## src/rtl/sha256_pkg.sv

```systemverilog
// Shared SHA-256 front-end definitions: block geometry, pad byte, padder FSM states.
package sha256_pkg;

  localparam int unsigned BLOCK_W   = 512;
  localparam int unsigned LEN_W     = 64;
  localparam int unsigned MAX_BYTES = (BLOCK_W - LEN_W) / 8 - 1;
  // Byte lanes ahead of the length field: message, 0x80 marker and zero fill.
  localparam int unsigned MSG_LANES = (BLOCK_W - LEN_W) / 8;

  localparam logic [7:0] PAD_BYTE = 8'h80;

  typedef logic [BLOCK_W-1:0] sha_block_t;

  typedef enum logic [1:0] {
    ACCEPT = 2'd0,
    PAD    = 2'd1,
    HOLD   = 2'd2,
    ERR    = 2'd3
  } pad_state_t;

endpackage

```

## src/rtl/sha256_block_padder_if.sv

```systemverilog
// Byte-in / block-out stream bundle for the SHA-256 padder.
// master = message source and hash core side, slave = padder side.
interface sha256_block_padder_if;
  import sha256_pkg::*;

  logic       in_valid;
  logic [7:0] in_data;
  logic       in_last;
  logic       in_ready;
  logic       blk_valid;
  logic       blk_ready;
  sha_block_t blk_data;
  logic       err;

  modport master (
    output in_valid, in_data, in_last, blk_ready,
    input  in_ready, blk_valid, blk_data, err
  );

  modport slave (
    input  in_valid, in_data, in_last, blk_ready,
    output in_ready, blk_valid, blk_data, err
  );

endinterface

```

## src/rtl/sha256_block_padder.sv

```systemverilog
// Single-block SHA-256 padder: bytes in, FIPS 180-4 padded 512-bit block out.
// Optional SHA256_PAD_OVERFLOW_ERR_EN: overflow latches err instead of truncating.
module sha256_block_padder
  import sha256_pkg::*;
(
  input  logic                  clk,
  input  logic                  rst,
  sha256_block_padder_if.slave  bus
);

  pad_state_t state_q, state_d;
  logic [5:0] cnt_q;
  sha_block_t blk_q;
  logic       accept;
  logic       ovf;

  assign accept = bus.in_valid && bus.in_ready;
  assign ovf    = accept && !bus.in_last && (cnt_q == 6'(MAX_BYTES - 1));

  always_comb begin
    state_d = state_q;
    unique case (state_q)
      ACCEPT: begin
`ifdef SHA256_PAD_OVERFLOW_ERR_EN
        if (ovf)                          state_d = ERR;
        else if (accept && bus.in_last)   state_d = PAD;
`else
        if (accept && (bus.in_last || ovf)) state_d = PAD;
`endif
      end
      PAD:     state_d = HOLD;
      HOLD:    if (bus.blk_ready) state_d = ACCEPT;
      ERR:     state_d = ERR;
      default: state_d = ACCEPT;
    endcase
  end

  always_ff @(posedge clk or negedge rst) begin
    if (!rst) begin
      state_q <= ACCEPT;
      cnt_q   <= '0;
      blk_q   <= '0;
    end else begin
      state_q <= state_d;
      unique case (state_q)
        ACCEPT: begin
          if (accept) begin
            for (int unsigned i = 0; i < MAX_BYTES; i++) begin
              if (cnt_q == 6'(i)) blk_q[BLOCK_W-1-8*i -: 8] <= bus.in_data;
            end
            cnt_q <= cnt_q + 6'd1;
          end
        end
        PAD: begin
          // cnt_q is the message length n: marker at lane n, zeros above it.
          for (int unsigned i = 0; i < MSG_LANES; i++) begin
            if (cnt_q == 6'(i))     blk_q[BLOCK_W-1-8*i -: 8] <= PAD_BYTE;
            else if (6'(i) > cnt_q) blk_q[BLOCK_W-1-8*i -: 8] <= '0;
          end
          blk_q[LEN_W-1:0] <= LEN_W'({cnt_q, 3'b000});
        end
        HOLD: begin
          if (bus.blk_ready) begin
            cnt_q <= '0;
            blk_q <= '0;
          end
        end
        default: ;
      endcase
    end
  end

  assign bus.in_ready  = rst && (state_q == ACCEPT);
  assign bus.blk_valid = (state_q == HOLD);
  assign bus.blk_data  = blk_q;
`ifdef SHA256_PAD_OVERFLOW_ERR_EN
  assign bus.err = (state_q == ERR);
`else
  assign bus.err = 1'b0;
`endif

endmodule

```

## src/flat_wrapper.sv

```systemverilog
// flat-port wrapper written by rule: the top's interface ports become plain ports
module sha256_block_padder_flat import sha256_pkg::*;
  (clk, rst, bus_in_valid, bus_in_data, bus_in_last, bus_blk_ready, bus_in_ready, bus_blk_valid, bus_blk_data, bus_err);
  sha256_block_padder_if bus_i ();
  input  logic clk;
  input  logic rst;
  input wire logic [$bits(bus_i.in_valid)-1:0] bus_in_valid;
  input wire logic [$bits(bus_i.in_data)-1:0] bus_in_data;
  input wire logic [$bits(bus_i.in_last)-1:0] bus_in_last;
  input wire logic [$bits(bus_i.blk_ready)-1:0] bus_blk_ready;
  output wire logic [$bits(bus_i.in_ready)-1:0] bus_in_ready;
  output wire logic [$bits(bus_i.blk_valid)-1:0] bus_blk_valid;
  output wire logic [$bits(bus_i.blk_data)-1:0] bus_blk_data;
  output wire logic [$bits(bus_i.err)-1:0] bus_err;
  assign bus_i.in_valid = bus_in_valid;
  assign bus_i.in_data = bus_in_data;
  assign bus_i.in_last = bus_in_last;
  assign bus_i.blk_ready = bus_blk_ready;
  assign bus_in_ready = bus_i.in_ready;
  assign bus_blk_valid = bus_i.blk_valid;
  assign bus_blk_data = bus_i.blk_data;
  assign bus_err = bus_i.err;
  sha256_block_padder u_core (.clk(clk), .rst(rst), .bus(bus_i));
endmodule
```

## config.mk

```make
export PLATFORM = asap7
export DESIGN_NAME = sha256_block_padder_flat
export DESIGN_NICKNAME = d
export VERILOG_FILES = /design/src/rtl/sha256_pkg.sv /design/src/rtl/sha256_block_padder_if.sv /design/src/rtl/sha256_block_padder.sv /design/src/flat_wrapper.sv
export SDC_FILE = /design/constraint.sdc
export NUM_CORES = 1
export LEC_CHECK = 0
export BUFFER_PORTS_ARGS = -buffer_cell BUFx4_ASAP7_75t_R
export CAP_MARGIN = 40
export CORE_MARGIN = 1
export CORE_UTILIZATION = 41
export CORNER = TC
export CTS_CLUSTER_DIAMETER = 15
export CTS_CLUSTER_SIZE = 20
export DETAILED_ROUTE_END_ITERATION = 10
export PLACE_DENSITY_LB_ADDON = 0.12
export SYNTH_ARGS = -nofsm -noshare
export SYNTH_HDL_FRONTEND = slang
export SYNTH_SLANG_ARGS = --single-unit
```

## constraint.sdc

```tcl
# times in ps, capacitances in fF
create_clock -name clk -period 304 [get_ports clk]
set_clock_uncertainty 10 [all_clocks]
set_input_delay 0 -clock clk [delete_from_list [all_inputs] [get_ports clk]]
set_output_delay 0 -clock clk [all_outputs]
set_load 3 [all_outputs]
```

# ---- Yosys cells after proc, flatten, opt, wreduce, memory -nomap -nowiden
# Index checks and enable logic that the tools add are counted.
dict set report word_totals {
  register_bits 520
  inputBits 13
  output_inout_bits 515
}
dict set report op_classes {
  add_sub_neg 1
  order_cmp 55
  eq_ne 172
  muxes 176
  reduce_logical 71
}
# cell count
set ops {}
lappend ops {{$mux W8} 166}
lappend ops {{$pmux W440 S3} 1}
lappend ops {{$mux W512} 1}
lappend ops {{$mux W440} 1}
lappend ops {{$reduce_and A5 Y1} 55}
lappend ops {{$ne A3 B1 Y1 const B} 55}
lappend ops {{$eq A6 B6 Y1 const B} 24}
lappend ops {{$gt A6 B6 Y1 const A} 24}
lappend ops {{$pmux W72 S2} 1}
lappend ops {{$ne A2 B1 Y1 const B} 58}
lappend ops {{$eq A6 B5 Y1 const B} 16}
lappend ops {{$gt A5 B6 Y1 const A} 16}
lappend ops {{$eq A6 B4 Y1 const B} 8}
lappend ops {{$gt A4 B6 Y1 const A} 8}
lappend ops {{$eq A6 B3 Y1 const B} 4}
lappend ops {{$gt A3 B6 Y1 const A} 4}
lappend ops {{$eq A6 B2 Y1 const B} 2}
lappend ops {{$gt A2 B6 Y1 const A} 2}
lappend ops {{$mux W6} 2}
lappend ops {{$pmux W6 S2} 1}
lappend ops {{$pmux W2 S4} 1}
lappend ops {{$add A6 B1 Y6 const B} 1}
lappend ops {{$eq A6 B1 Y1 const B} 1}
lappend ops {{$gt A1 B6 Y1 const A} 1}
lappend ops {{other kinds (13)} 22}

# ---- Logic depth before layout (Yosys ltp)
# Gate-level depths: netlist of the first run.
dict set report depth {
  depth_word 9
  mapped_depth 9
  depth_no_buf 5
}

# ---- Least setup slack after synthesis of the first run
# No wires, ideal clock.
dict set report synth_timing {
  kind {reg-to-reg}
  start {reg u_core.cnt_q[3]}
  end {reg u_core.blk_q[175], in the netlist u_core.bus.blk_data[175]}
  setup_time_ps 19.0
  arrival_ps 296.2
  setup_slack_ps -21.2
  stages_incl_launch_ff 8
  n_path_buf 2
  synth_period_minus_slack_ps 325.2
  cell_sequence {DFFASRHQNx1 -> INVx1 -> BUFx2 -> AND4x2 -> AOI21x1 -> BUFx4f -> NOR2x1 -> OA22x2}
}
dict set report synth_via {
  elab_chain_cells 3
  elab_cells_between_ends 7
  cone_classes {1 x order compare; 3 x eq/ne; 2 x mux; 1 x reduce/logical}
}
# item line
set synth_rtl {}
lappend synth_rtl {{from (decl)} sha256_block_padder.sv:12} ;# logic [5:0] cnt_q;
lappend synth_rtl {{from (signal assigned)} sha256_block_padder.sv:51} ;# cnt_q <= cnt_q + 6'd1;
lappend synth_rtl {{$gt A6 B6 Y1 or $eq A6 B6 Y1 (tied branches)} {sha256_block_padder.sv:58, sha256_block_padder.sv:49, sha256_block_padder.sv:57}}
lappend synth_rtl {{$ne A3 B1 Y1 (no source line) (tied with other cells)} -}
lappend synth_rtl {{$reduce_and A5 Y1 (no source line) or $pmux W440 S3 (tied branches)} -}
lappend synth_rtl {{to (signal, indexed assignment)} sha256_block_padder.sv:49} ;# if (cnt_q == 6'(i)) blk_q[BLOCK_W-1-8*i -: 8] <= bus.in_data;
lappend synth_rtl {{to (signal, indexed assignment)} sha256_block_padder.sv:60} ;# blk_q[LEN_W-1:0] <= LEN_W'({cnt_q, 3'b000});
lappend synth_rtl {{to (decl)} sha256_block_padder.sv:13} ;# sha_block_t blk_q;
# Several ways; a longest one is shown, not always the timed one.
# A chain may end at the register's enable or synchronous reset.

# ---- Final worst setup path of the first run
dict set report layout_timing {
  start {reg u_core.cnt_q[2]}
  end {reg u_core.blk_q[257], in the netlist u_core.bus.blk_data[257]}
}
dict set report layout_via {
  elab_chain_cells 3
  elab_cells_between_ends 7
  cone_classes {1 x order compare; 3 x eq/ne; 2 x mux; 1 x reduce/logical}
}
# item line
set layout_rtl {}
lappend layout_rtl {{$gt A5 B6 Y1 or $eq A6 B5 Y1 (tied branches)} {sha256_block_padder.sv:58, sha256_block_padder.sv:49, sha256_block_padder.sv:57}}
lappend layout_rtl {{$ne A3 B1 Y1 (no source line) (tied with other cells)} -}
lappend layout_rtl {{$reduce_and A5 Y1 (no source line) or $pmux W440 S3 (tied branches)} -}
# Several ways; a longest one is shown, not always the timed one.

==> results of run 1 <==
## logic make-up (layout without fill, tap and decap cells)
family / Yosys count / after routing / synth area share (%)
buffers and inverters: 694 / 1317 / 12.3
AO/OA/AOI/OAI: 598 / 602 / 21.9
AND/OR/NAND/NOR: 448 / 449 / 12.8
flip-flops: 455 / 455 / 52.9
XOR/XNOR: 1 / 1 / 0.0492
other: 2 / 521 / 0.0268
## sequential cells by signal (all words and copies together), names as in the netlist
signal and count:
u_core.bus.blk_data 447, u_core.cnt_q 6, u_core.state_q 2
## how the worst min path moves through the flow
| stage | end | slack (ps) | cells after the start | from |
|---|---|---|---|---|
| after global placement | u_core.bus.blk_data[193] | 29 | 2 | rst |
| after global routing | u_core.bus.blk_data[315] | 2 | 6 | bus_in_data[3] |
| after floorplan | u_core.bus.blk_data[100] | -31 | 0 | rst |
| after CTS | u_core.cnt_q[1] | 0.7 | 6 | bus_in_valid |
| final | u_core.bus.blk_data[315] | 1 | 6 | bus_in_data[3] |
| after detailed placement | u_core.bus.blk_data[435] | 31 | 2 | rst |
## layout make-up
cell class,instances,area [µm²]
Fill cell,4252,349
Sequential cell,455,172
Multi-Input combinational cell,1052,120
Timing Repair Buffer,827,89.0
Tie cell,521,22.8
Inverter,462,20.4
Clock buffer,27,8.22
Tap cell,261,7.61
Clock inverter,1,0.0875
## synthesized netlist by cell type (3+ instances only)
| cell | number | share of area, % |
|---|---|---|
| INVx1 | 458 | 6.1 |
| DFFASRHQNx1 | 455 | 53 |
| OA21x2 | 212 | 6.6 |
| NAND2x1 | 195 | 5.2 |
| OAI22x1 | 167 | 7.5 |
| BUFx2 | 127 | 2.8 |
| AO21x1 | 114 | 3.1 |
| NOR2x1 | 81 | 2.2 |
| BUFx3 | 68 | 1.8 |
| AND2x2 | 40 | 1.1 |
| AOI21x1 | 27 | 0.97 |
| OR4x1 | 25 | 0.78 |
| OR3x1 | 22 | 0.59 |
| BUFx4f | 19 | 0.68 |
| AND3x1 | 17 | 0.46 |
| BUFx6f | 17 | 0.76 |
| NOR2x2 | 17 | 0.76 |
| OAI21x1 | 14 | 0.50 |
| OR5x1 | 13 | 0.46 |
| AND4x1 | 12 | 0.38 |
| AO221x1 | 11 | 0.49 |
| OA22x2 | 11 | 0.49 |
| OA31x2 | 11 | 0.74 |
| AND5x1 | 10 | 0.36 |
| OR2x2 | 9 | 0.24 |
| AO31x2 | 7 | 0.50 |
| OA211x2 | 7 | 0.25 |
| AO32x1 | 6 | 0.21 |
| AOI221x1 | 4 | 0.25 |
| INVx2 | 4 | 0.071 |
| AO21x2 | 3 | 0.094 |
## critical path: cells and delay by family (launching register included)
family                 cells  cell delay, ps
AND/OR/NAND/NOR            3              97
flip-flops                 1              72
AO/OA/AOI/OAI              2              49
buffers and inverters      3              76
## metrics by stage
stage	hold WS, ps	total power (W)	cells
after CTS	0.731	0.0121	3549
after detailed placement	30.7	0.0106	3427
after global placement	29.1	0.0105	3427
after floorplan	-31.2	0.00830	2717
final	1.42	0.0124	3606
after global routing	2.12	0.0128	3606
## timing repair
action                                 4_1_cts  5_1_grt
endpoints found under the hold margin      682        1
setup buffers                               41       46
pin swaps                                   34       38
hold buffers                                41        1
setup endpoints to repair                  438      443
gates cloned                                12       11
## power breakdown
| group | internal [W] | switching, W | leakage [nW] | total (W) |
|---|---|---|---|---|
| clock network | 0.000577 | 0.000593 | 13.1 | 0.00117 |
| registers | 0.00282 | 0.000590 | 76.4 | 0.00341 |
| logic | 0.00372 | 0.00405 | 251 | 0.00778 |
| total | 0.00712 | 0.00524 | 340 | 0.0124 |
## routing by layer
layer | part of all wire [%] | global-route usage, % | vias to the layer above
M7 | 0 | 0 | -
M6 | 0.071 | 0.0611 | 0
M4 | 12 | 3.76 | 389
M1 | - | - | 8718
M5 | 3.3 | 2.64 | 4
M2 | 36 | 29.2 | 14400
M3 | 49 | 24.6 | 2175
==> impl_metrics.json, run 1 <==
{
  "track_usage_pct": 12.3,
  "reg2reg_to": "u_core.bus.blk_data[257]",
  "p_per_area_mw_per_mm2": 28000,
  "drtPass1Iterations": 4,
  "hold_viol": 0,
  "synth_cell_types": 43,
  "ys_seq_area_share_pct": 52.9,
  "crit_start": "u_core.cnt_q[2]",
  "synthesis.area_um2": 326,
  "final_cell_mix": "BUFx4, DFFASRHQNx1, TIEHIx1, INVx1, OA21x2",
  "fmax_ghz": 3.01,
  "port_buffers": 461,
  "critPathSlowestCell": "DFFASRHQNx1",
  "placed_area_um2": 410,
  "drc": 0,
  "mostFrequentLayoutCell": "BUFx4",
  "slew_headroom_pct": 21.2,
  "wl_mm": 9.92,
  "cts_tree": "built",
  "cts_max_level": 1,
  "cts_buffers": 26,
  "wl_m3_mm": 4.82,
  "final_util_pct": 55.8,
  "power.leakage_nw": 340,
  "viasPerCell": 7.11,
  "dieHeight_um": 30.2,
  "die_w_um": 30.2,
  "fp.dieArea_um2": 913,
  "wirelength_m2_mm": 3.56,
  "syn_avg_cell_area_um2": 0.148,
  "fin_ws_ps": -28.2,
  "grt_pass1_wl_mm": 14.1,
  "rsz0062_at_grt": "yes",
  "dr_total_vias": 25600,
  "ys_seq_elements": 455,
  "async_flop_share_pct": 100,
  "drive_above_1_share_pct": 38.2,
  "maxCapViolCount": 0,
  "ir_worst_vdd_mv": 8.02,
  "initialDrtViolationCount": 520,
  "cpPeakStageDelay_ps": 72,
  "clk_pin_slew_worst_paths_ps": 19,
  "wl_per_cell_um": 2.75,
  "finalSetupViolations": 429,
  "final_nets": 3358,
  "hold_class": "primary input to flop",
  "clock_sinks": 455,
  "worst_pin_slew_ps": 252,
  "fin_area_um2": 441,
  "timing.critical_path.cells": "BUFx3 > BUFx6f > OR4x1 > OR3x1 > AO21x1 > BUFx6f > NAND2x1 > OA21x2",
  "hpwl_mm": 7.05,
  "rows": 104,
  "finalCritPeriodShare_pct": 109,
  "synthCells": 2198,
  "preCtsSetupSlack_ps": -24.8,
  "path_common_cell": "BUFx6f",
  "startpoint_type": "flop",
  "core_um2": 790,
  "ys.flop_type": "DFFASRHQNx1",
  "routabilityCongestion": 0.628,
  "tns_ps": -5817,
  "worstSetupEndpoint": "u_core.bus.blk_data[257]",
  "yosys_warnings": 1,
  "clock_latency_ps": 99,
  "clk_root_buffer_cell": "BUFx8",
  "area_growth_pct": 35.2,
  "violations": "negative setup slack",
  "antenna_left": 0,
  "cts_max_path_buffers": 3,
  "grt.overflow.total": 0,
  "status": "finished, violations left",
  "wl_m4_mm": 1.20,
  "critPathKind": "flop to flop",
  "num_io_pins": 528,
  "cp.arrival_ps": 400,
  "final.min_clock_period_ps": 332,
  "cp_max_fo": 15,
  "r2r_start": "u_core.cnt_q[2]",
  "rr_worst_depth": 8,
  "required_ps": 372,
  "ff2ff_setup_slack_ps": -28,
  "n_antenna_cell": 0,
  "cp-end-kind": "flop",
  "grt_max_degree": 91,
  "start_util_pct": 41.3,
  "slew_viol_final": 0,
  "first_global_vias": 22500
}
No activity file was read; power rests on OpenSTA's default activity.
==> run 2, diff against run 1 <==
- ABC_AREA: not set -> 1
- TNS_END_PERCENT: not set -> 30
==> run 2 against run 1 <==
The run still ends with negative setup slack unresolved. First-iteration DRC count grew 2.5%. Worst hold slack gained 9.3 ps. Clock power is essentially flat. Critical path type unchanged. Largest power group unchanged.
==> impl_metrics.json, run 2 <==
{
  "ys_seq_elements": 455,
  "cts_max_level": 1,
  "yosys.area_share.adder_pct": 0,
  "routabilityCongestion": 0.612,
  "n_antenna_cell": 0,
  "drive_above_1_share_pct": 31.9,
  "die_w_um": 32.2,
  "fin_area_um2": 524,
  "multi_input_area_um2": 174,
  "intPower_w": 0.00787,
  "synthCells": 2720,
  "ys_seq_area_share_pct": 46.1,
  "start_util_pct": 41.4,
  "finalSetupViolations": 433,
  "fp.dieArea_mm2": 0.00104,
  "maxCapViolCount": 0,
  "required_ps": 372,
  "track_usage_pct": 12.7,
  "initialDrtViolationCount": 533,
  "wl_per_cell_um": 2.57,
  "async_flop_share_pct": 100,
  "yosys-top-cells-area": "DFFASRHQNx1, OAI21x1, NAND2x1, NOR2x1, AOI21x1",
  "clock_sinks": 455,
  "clk_root_buffer_cell": "BUFx8",
  "synth_comb_area_leader": "simple AND/OR/NAND/NOR gates",
  "drtPass1Iterations": 4,
  "clk_pin_slew_worst_paths_ps": 18,
  "slew_headroom_pct": 23.2,
  "p_seq_share_pct": 20.2,
  "combPwrFrac_pct": 71.9,
  "critPathKind": "flop to flop",
  "final_cells": 4378,
  "core_um2": 903,
  "final.min_clock_period_ps": 336,
  "final_nets": 4113,
  "startpoint_type": "flop",
  "largest_reg_flops": 447,
  "num_io_pins": 528,
  "grt_pass1_wl_mm": 16.3,
  "synth-xor-area-share_pct": 0.0429,
  "violations": "negative setup slack",
  "synthesis.area_um2": 374,
  "cp.arrival_ps": 405,
  "synth_top_area_share_pct": 46.1,
  "placed_area_um2": 484,
  "worst_pin_slew_ps": 246,
  "drc": 0,
  "ys.flop_type": "DFFASRHQNx1",
  "power.leakage_nw": 410,
  "hold_viol": 0,
  "placedCellCount": 4192,
  "yosys_warnings": 1,
  "hpwl_mm": 8.57,
  "cts_tree": "built",
  "yosysMostFrequentCell": "INVx1",
  "wirelength_m2_mm": 4.04,
  "nFillCells": 4824,
  "ir_worst_vdd_mv": 9.44,
  "grt_max_degree": 150,
  "wl_m4_mm": 1.21,
  "syn_avg_cell_area_um2": 0.138,
  "mostFrequentLayoutCell": "INVx1",
  "dieHeight_um": 32.2,
  "cp_max_fo": 8,
  "status": "finished, violations left",
  "rsz0062_at_grt": "yes",
  "cts_buffers": 26,
  "synth_compound_area_share_pct": 19.9,
  "cts_max_path_buffers": 3,
  "yosysTopAreaCell": "DFFASRHQNx1",
  "p_sw_w": 0.00719,
  "switching_share_pct": 47.7,
  "hold_class": "primary input to async pin",
  "synth_cell_types": 32,
  "rows": 111,
  "synth.top_cells.by_count": "INVx1, NAND2x1, DFFASRHQNx1",
  "slew_viol_final": 0,
  "fin_ws_ps": -32.4,
  "clkPwrFrac_pct": 7.9,
  "p_per_area_mw_per_mm2": 28700,
  "fmax_ghz": 2.97,
  "final_cell_mix": "INVx1, BUFx4, DFFASRHQNx1, TIEHIx1, NAND2x1",
  "synth-simple-area-share_pct": 23.5,
  "finalCritPeriodShare_pct": 111,
  "clock_latency_ps": 99,
  "cp-end-kind": "flop",
  "grt.overflow.total": 0,
  "wl_mm": 11.3,
  "antenna_left": 0,
  "wl_m3_mm": 5.65,
  "register_area_um2": 172,
  "top_layer_used": "M6",
  "dr_total_vias": 29700,
  "area_growth_pct": 40.1,
  "first_global_vias": 26500,
  "tns_ps": -7938,
  "viasPerCell": 6.78,
  "port_buffers": 461
}
## run 2: cell count changes in the layout (fill, tap and decap cells not counted), moves of 26 or more
cell     change
NOR2x1     +144
AO21x1      -57
NAND2x1    +250
NOR2x2      +30
BUFx3      +115
NAND2x2     +44
AOI21x1    +168
OAI21x1    +343
BUFx6f      +72
OAI22x1    -166
OA21x2     -186
NAND3x1     +67
INVx1       +26
## run 2: layout make-up
| type | instances | area share [%] |
|---|---|---|
| Tie cell | 521 | 4.35 |
| Tap cell | 278 | 1.55 |
| Clock buffer | 27 | 1.57 |
| Sequential cell | 455 | 32.9 |
| Clock inverter | 1 | 0.0167 |
| Inverter | 501 | 4.27 |
| Multi-Input combinational cell | 1557 | 33.1 |
| Timing Repair Buffer | 1038 | 22.2 |
## run 2: power groups by stage
stage               sequential [W]  combinational, W  clock, W
floorplan                  0.00305           0.00646         0
global route               0.00307            0.0113   0.00124
detailed placement         0.00309           0.00982         0
global placement           0.00308           0.00973         0
finish                     0.00304            0.0108   0.00118
CTS                        0.00305            0.0104   0.00120
## run 2: logic make-up after synthesis
logic type	after synthesis
simple gates	905
xor+xnor	1
flops	455
compound gates	647
other cells	2
buf+inv	710
## run 2: path summary, 6_finish.rpt
kind	startpoint	endpoint	slack [ps]	cells past startpoint
setup / recovery	u_core.state_q[0]	u_core.bus.blk_data[437]	-32	10
hold / removal	rst	u_core.bus.blk_data[199]	11	7
setup reg to reg	u_core.state_q[0]	u_core.bus.blk_data[437]	-32	10
hold reg to reg	u_core.bus.blk_data[76]	u_core.bus.blk_data[76]	54	3
max in group asynchronous	rst	u_core.bus.blk_data[163]	116	8
min in group clk	bus_in_data[5]	u_core.bus.blk_data[157]	12	7
## run 2: worst max-delay path, cell delays in order (launching register included)
cell and delay, ps:
DFFASRHQNx1 68, BUFx6f 28, NAND2x2 12, AOI21x1 24, NOR3x2 34, BUFx6f 35, BUFx12f 24, OAI21x1 10
BUFx6f 29, NOR2x1 16, NOR2x1 12
## run 2: timing repair
item                                    CTS  global route
endpoints found under the setup margin  441           441
pin swaps                                46           125
gates cloned                              7             3
hold buffers                             44             1
endpoints found under the hold margin   715             1
setup buffers                            54            48
gates resized for setup                 110           151
## run 2: routing by layer
layer  up-vias  track usage (%)
M1       10500                -
M2       16900             29.5
M3        1962             26.6
M4         365             3.57
M5           2             2.21
M6           0                0
M7           -                0
## run 2: per-stage QoR
step	util, %	setup WS [ps]	hold WS [ps]	total power, W
floorplan	-	-35.5	-31.2	0.00951
detailed placement	53.6	-36.3	-7.03	0.0129
global route	58.0	-36.8	8.45	0.0156
CTS	56.3	-18.4	0.135	0.0147
global placement	53.6	-34.6	-6.99	0.0128
finish	58.0	-32.4	10.7	0.0151
==> run 3, diff against run 2 <==
- CORE_UTILIZATION: 41 -> 35
- REMOVE_ABC_BUFFERS: not set -> 1
==> run 3 against run 2 <==
Final area decreased by 0.52%. Non-clock buffer count decreased by 16. The run still ends with negative setup slack unresolved. Critical endpoint is now u_core.bus.blk_data[499]. Flip-flop and latch count unchanged. Clock-buffer cell count decreased by 1. Register-to-register slack got worse by 6 ps. Setup slack got worse by 5.6 ps. Die area increased by 16%.
==> impl_metrics.json, run 3 (synthesis gave the netlist of run 2 again) <==
{
  "preCtsSetupSlack_ps": -46.2,
  "cts_tree": "built",
  "r2r_start": "u_core.state_q[1]",
  "drive_above_1_share_pct": 31.9,
  "num_io_pins": 528,
  "gr-usage-m4_pct": 2.86,
  "first_global_vias": 25200,
  "reg2reg_to": "u_core.bus.blk_data[499]",
  "p_per_area_mw_per_mm2": 28900,
  "critical_path_depth": 9,
  "mostFrequentLayoutCell": "INVx1",
  "grt_pass1_wl_mm": 16.5,
  "fin_ws_ps": -37.9,
  "slew_viol_final": 0,
  "tns_ps": -10340,
  "hpwl_mm": 8.79,
  "fmax_ghz": 2.92,
  "cp.arrival_ps": 407,
  "crit_start": "u_core.state_q[1]",
  "grt_max_degree": 140,
  "final_cell_mix": "INVx1, BUFx4, DFFASRHQNx1, TIEHIx1, NAND2x1",
  "cp_max_fo": 29,
  "routabilityCongestion": 0.605,
  "fp.dieArea_mm2": 0.00120,
  "cts_max_path_buffers": 3,
  "cp_top_family": "simple AND/OR/NAND/NOR gates",
  "grt.overflow.total": 0,
  "viasPerCell": 6.65,
  "start_util_pct": 35.4,
  "cts_max_level": 1,
  "m3_usage_pct": 23.1,
  "area_growth_pct": 39.4,
  "wl_mm": 11.7,
  "timing.critical_path.cells": "BUFx6f > BUFx3 > AND2x2 > NAND2x2 > NAND3x2 > BUFx12f > BUFx24 > NOR3x1 > NOR2x1",
  "n_antenna_cell": 0,
  "hold_class": "primary input to flop",
  "core_mm2": 0.00106,
  "clock_sinks": 455,
  "required_ps": 369,
  "top_usage_layer": "M2",
  "worst_pin_slew_ps": 263,
  "worstSetupEndpoint": "u_core.bus.blk_data[499]",
  "violations": "negative setup slack",
  "power.leakage_nw": 404,
  "final.min_clock_period_ps": 342,
  "maxCapViolCount": 0,
  "ff2ff_setup_slack_ps": -38,
  "slew_headroom_pct": 17.8,
  "rsz0062_at_grt": "yes",
  "use_m2_pct": 27.2,
  "cpPeakStageDelay_ps": 60,
  "ir_worst_vdd_mv": 11.1,
  "dr_total_vias": 29100,
  "rows": 120,
  "finalSetupViolations": 442,
  "track_usage_pct": 11.3,
  "cp-end-kind": "flop",
  "dieHeight_um": 34.7,
  "wl_per_cell_um": 2.68,
  "cp_num_buf_inv": 4,
  "finalCritPeriodShare_pct": 112,
  "critPathKind": "flop to flop",
  "drtPass1Iterations": 3,
  "drc": 0,
  "largest_reg_flops": 447,
  "rr_worst_depth": 9,
  "clk_pin_slew_worst_paths_ps": 19,
  "status": "finished, violations left",
  "port_buffers": 461,
  "nFillCells": 5781,
  "final_nets": 4097,
  "die_w_um": 34.7,
  "critPathSlowestCell": "DFFASRHQNx1",
  "hold_viol": 0,
  "initialDrtViolationCount": 477,
  "startpoint_type": "flop",
  "clk_root_buffer_cell": "BUFx8",
  "antenna_left": 0,
  "clock_latency_ps": 104,
  "cts_buffers": 26
}
-- run 3: worst min-delay path, stage by stage --
cell     delay, ps
BUFx2           16
BUFx4           24
BUFx2           18
AND3x2          20
BUFx6f          21
NAND3x1         23
NAND2x1          9
-- run 3: routing by layer --
metal | vias to the layer above | share of wire, % | wire length, µm
M5 | 0 | 2.9 | 337
M2 | 16800 | 39 | 4580
M6 | 0 | 0 | 0
M1 | 10500 | - | -
M7 | - | 0 | 0
M3 | 1580 | 50 | 5840
M4 | 356 | 8.4 | 988
-- run 3: area by class of cell --
cell class	count	area, µm²	area share, %
multi-input cells	1557	173	33.2
flip-flops and latches	455	172	33.1
repair buffers	1022	113	21.8
tie cells	521	22.8	4.37
inverters	501	22.3	4.28
well taps	301	8.78	1.68
clock buffers	26	7.90	1.52
clock inverters	2	0.467	0.0895
-- run 3: timing repair --
item	in CTS	in global routing
endpoints found under the setup margin	448	448
setup buffers	38	29
endpoints found under the hold margin	901	0
gates cloned	12	9
gates resized for setup	171	154
pin swaps	80	65
hold buffers	43	0
-- run 3: stage by stage --
stage               hold slack, ps  total power [W]  util, %  area (µm²)  instances
floorplan                    -31.2          0.00801        -         380       3030
global placement             -10.3           0.0128     45.8         483       4227
detailed placement           -10.4           0.0129     45.8         483       4227
CTS                           3.23           0.0147     48.2         509       4348
global route                  6.03           0.0156     49.3         521       4385
finish                        10.6           0.0150     49.3         521       4385
-- run 3: worst min-delay path by stage --
stage                   startpoint                  endpoint  slack (ps)  cells past startpoint
finish              bus_in_data[4]   u_core.bus.blk_data[92]          11                      7
detailed placement             rst  u_core.bus.blk_data[420]         -10                      1
global route           bus_in_last         u_core.state_q[0]           6                      7
CTS                 bus_in_data[1]  u_core.bus.blk_data[393]           3                      8
global placement               rst  u_core.bus.blk_data[420]         -10                      1
floorplan                      rst  u_core.bus.blk_data[100]         -31                      0
-- run 3: power breakdown --
part	internal [W]	switching, W	total [W]
logic	0.00444	0.00638	0.0108
registers	0.00281	0.000229	0.00304
clock network	0.000560	0.000627	0.00119
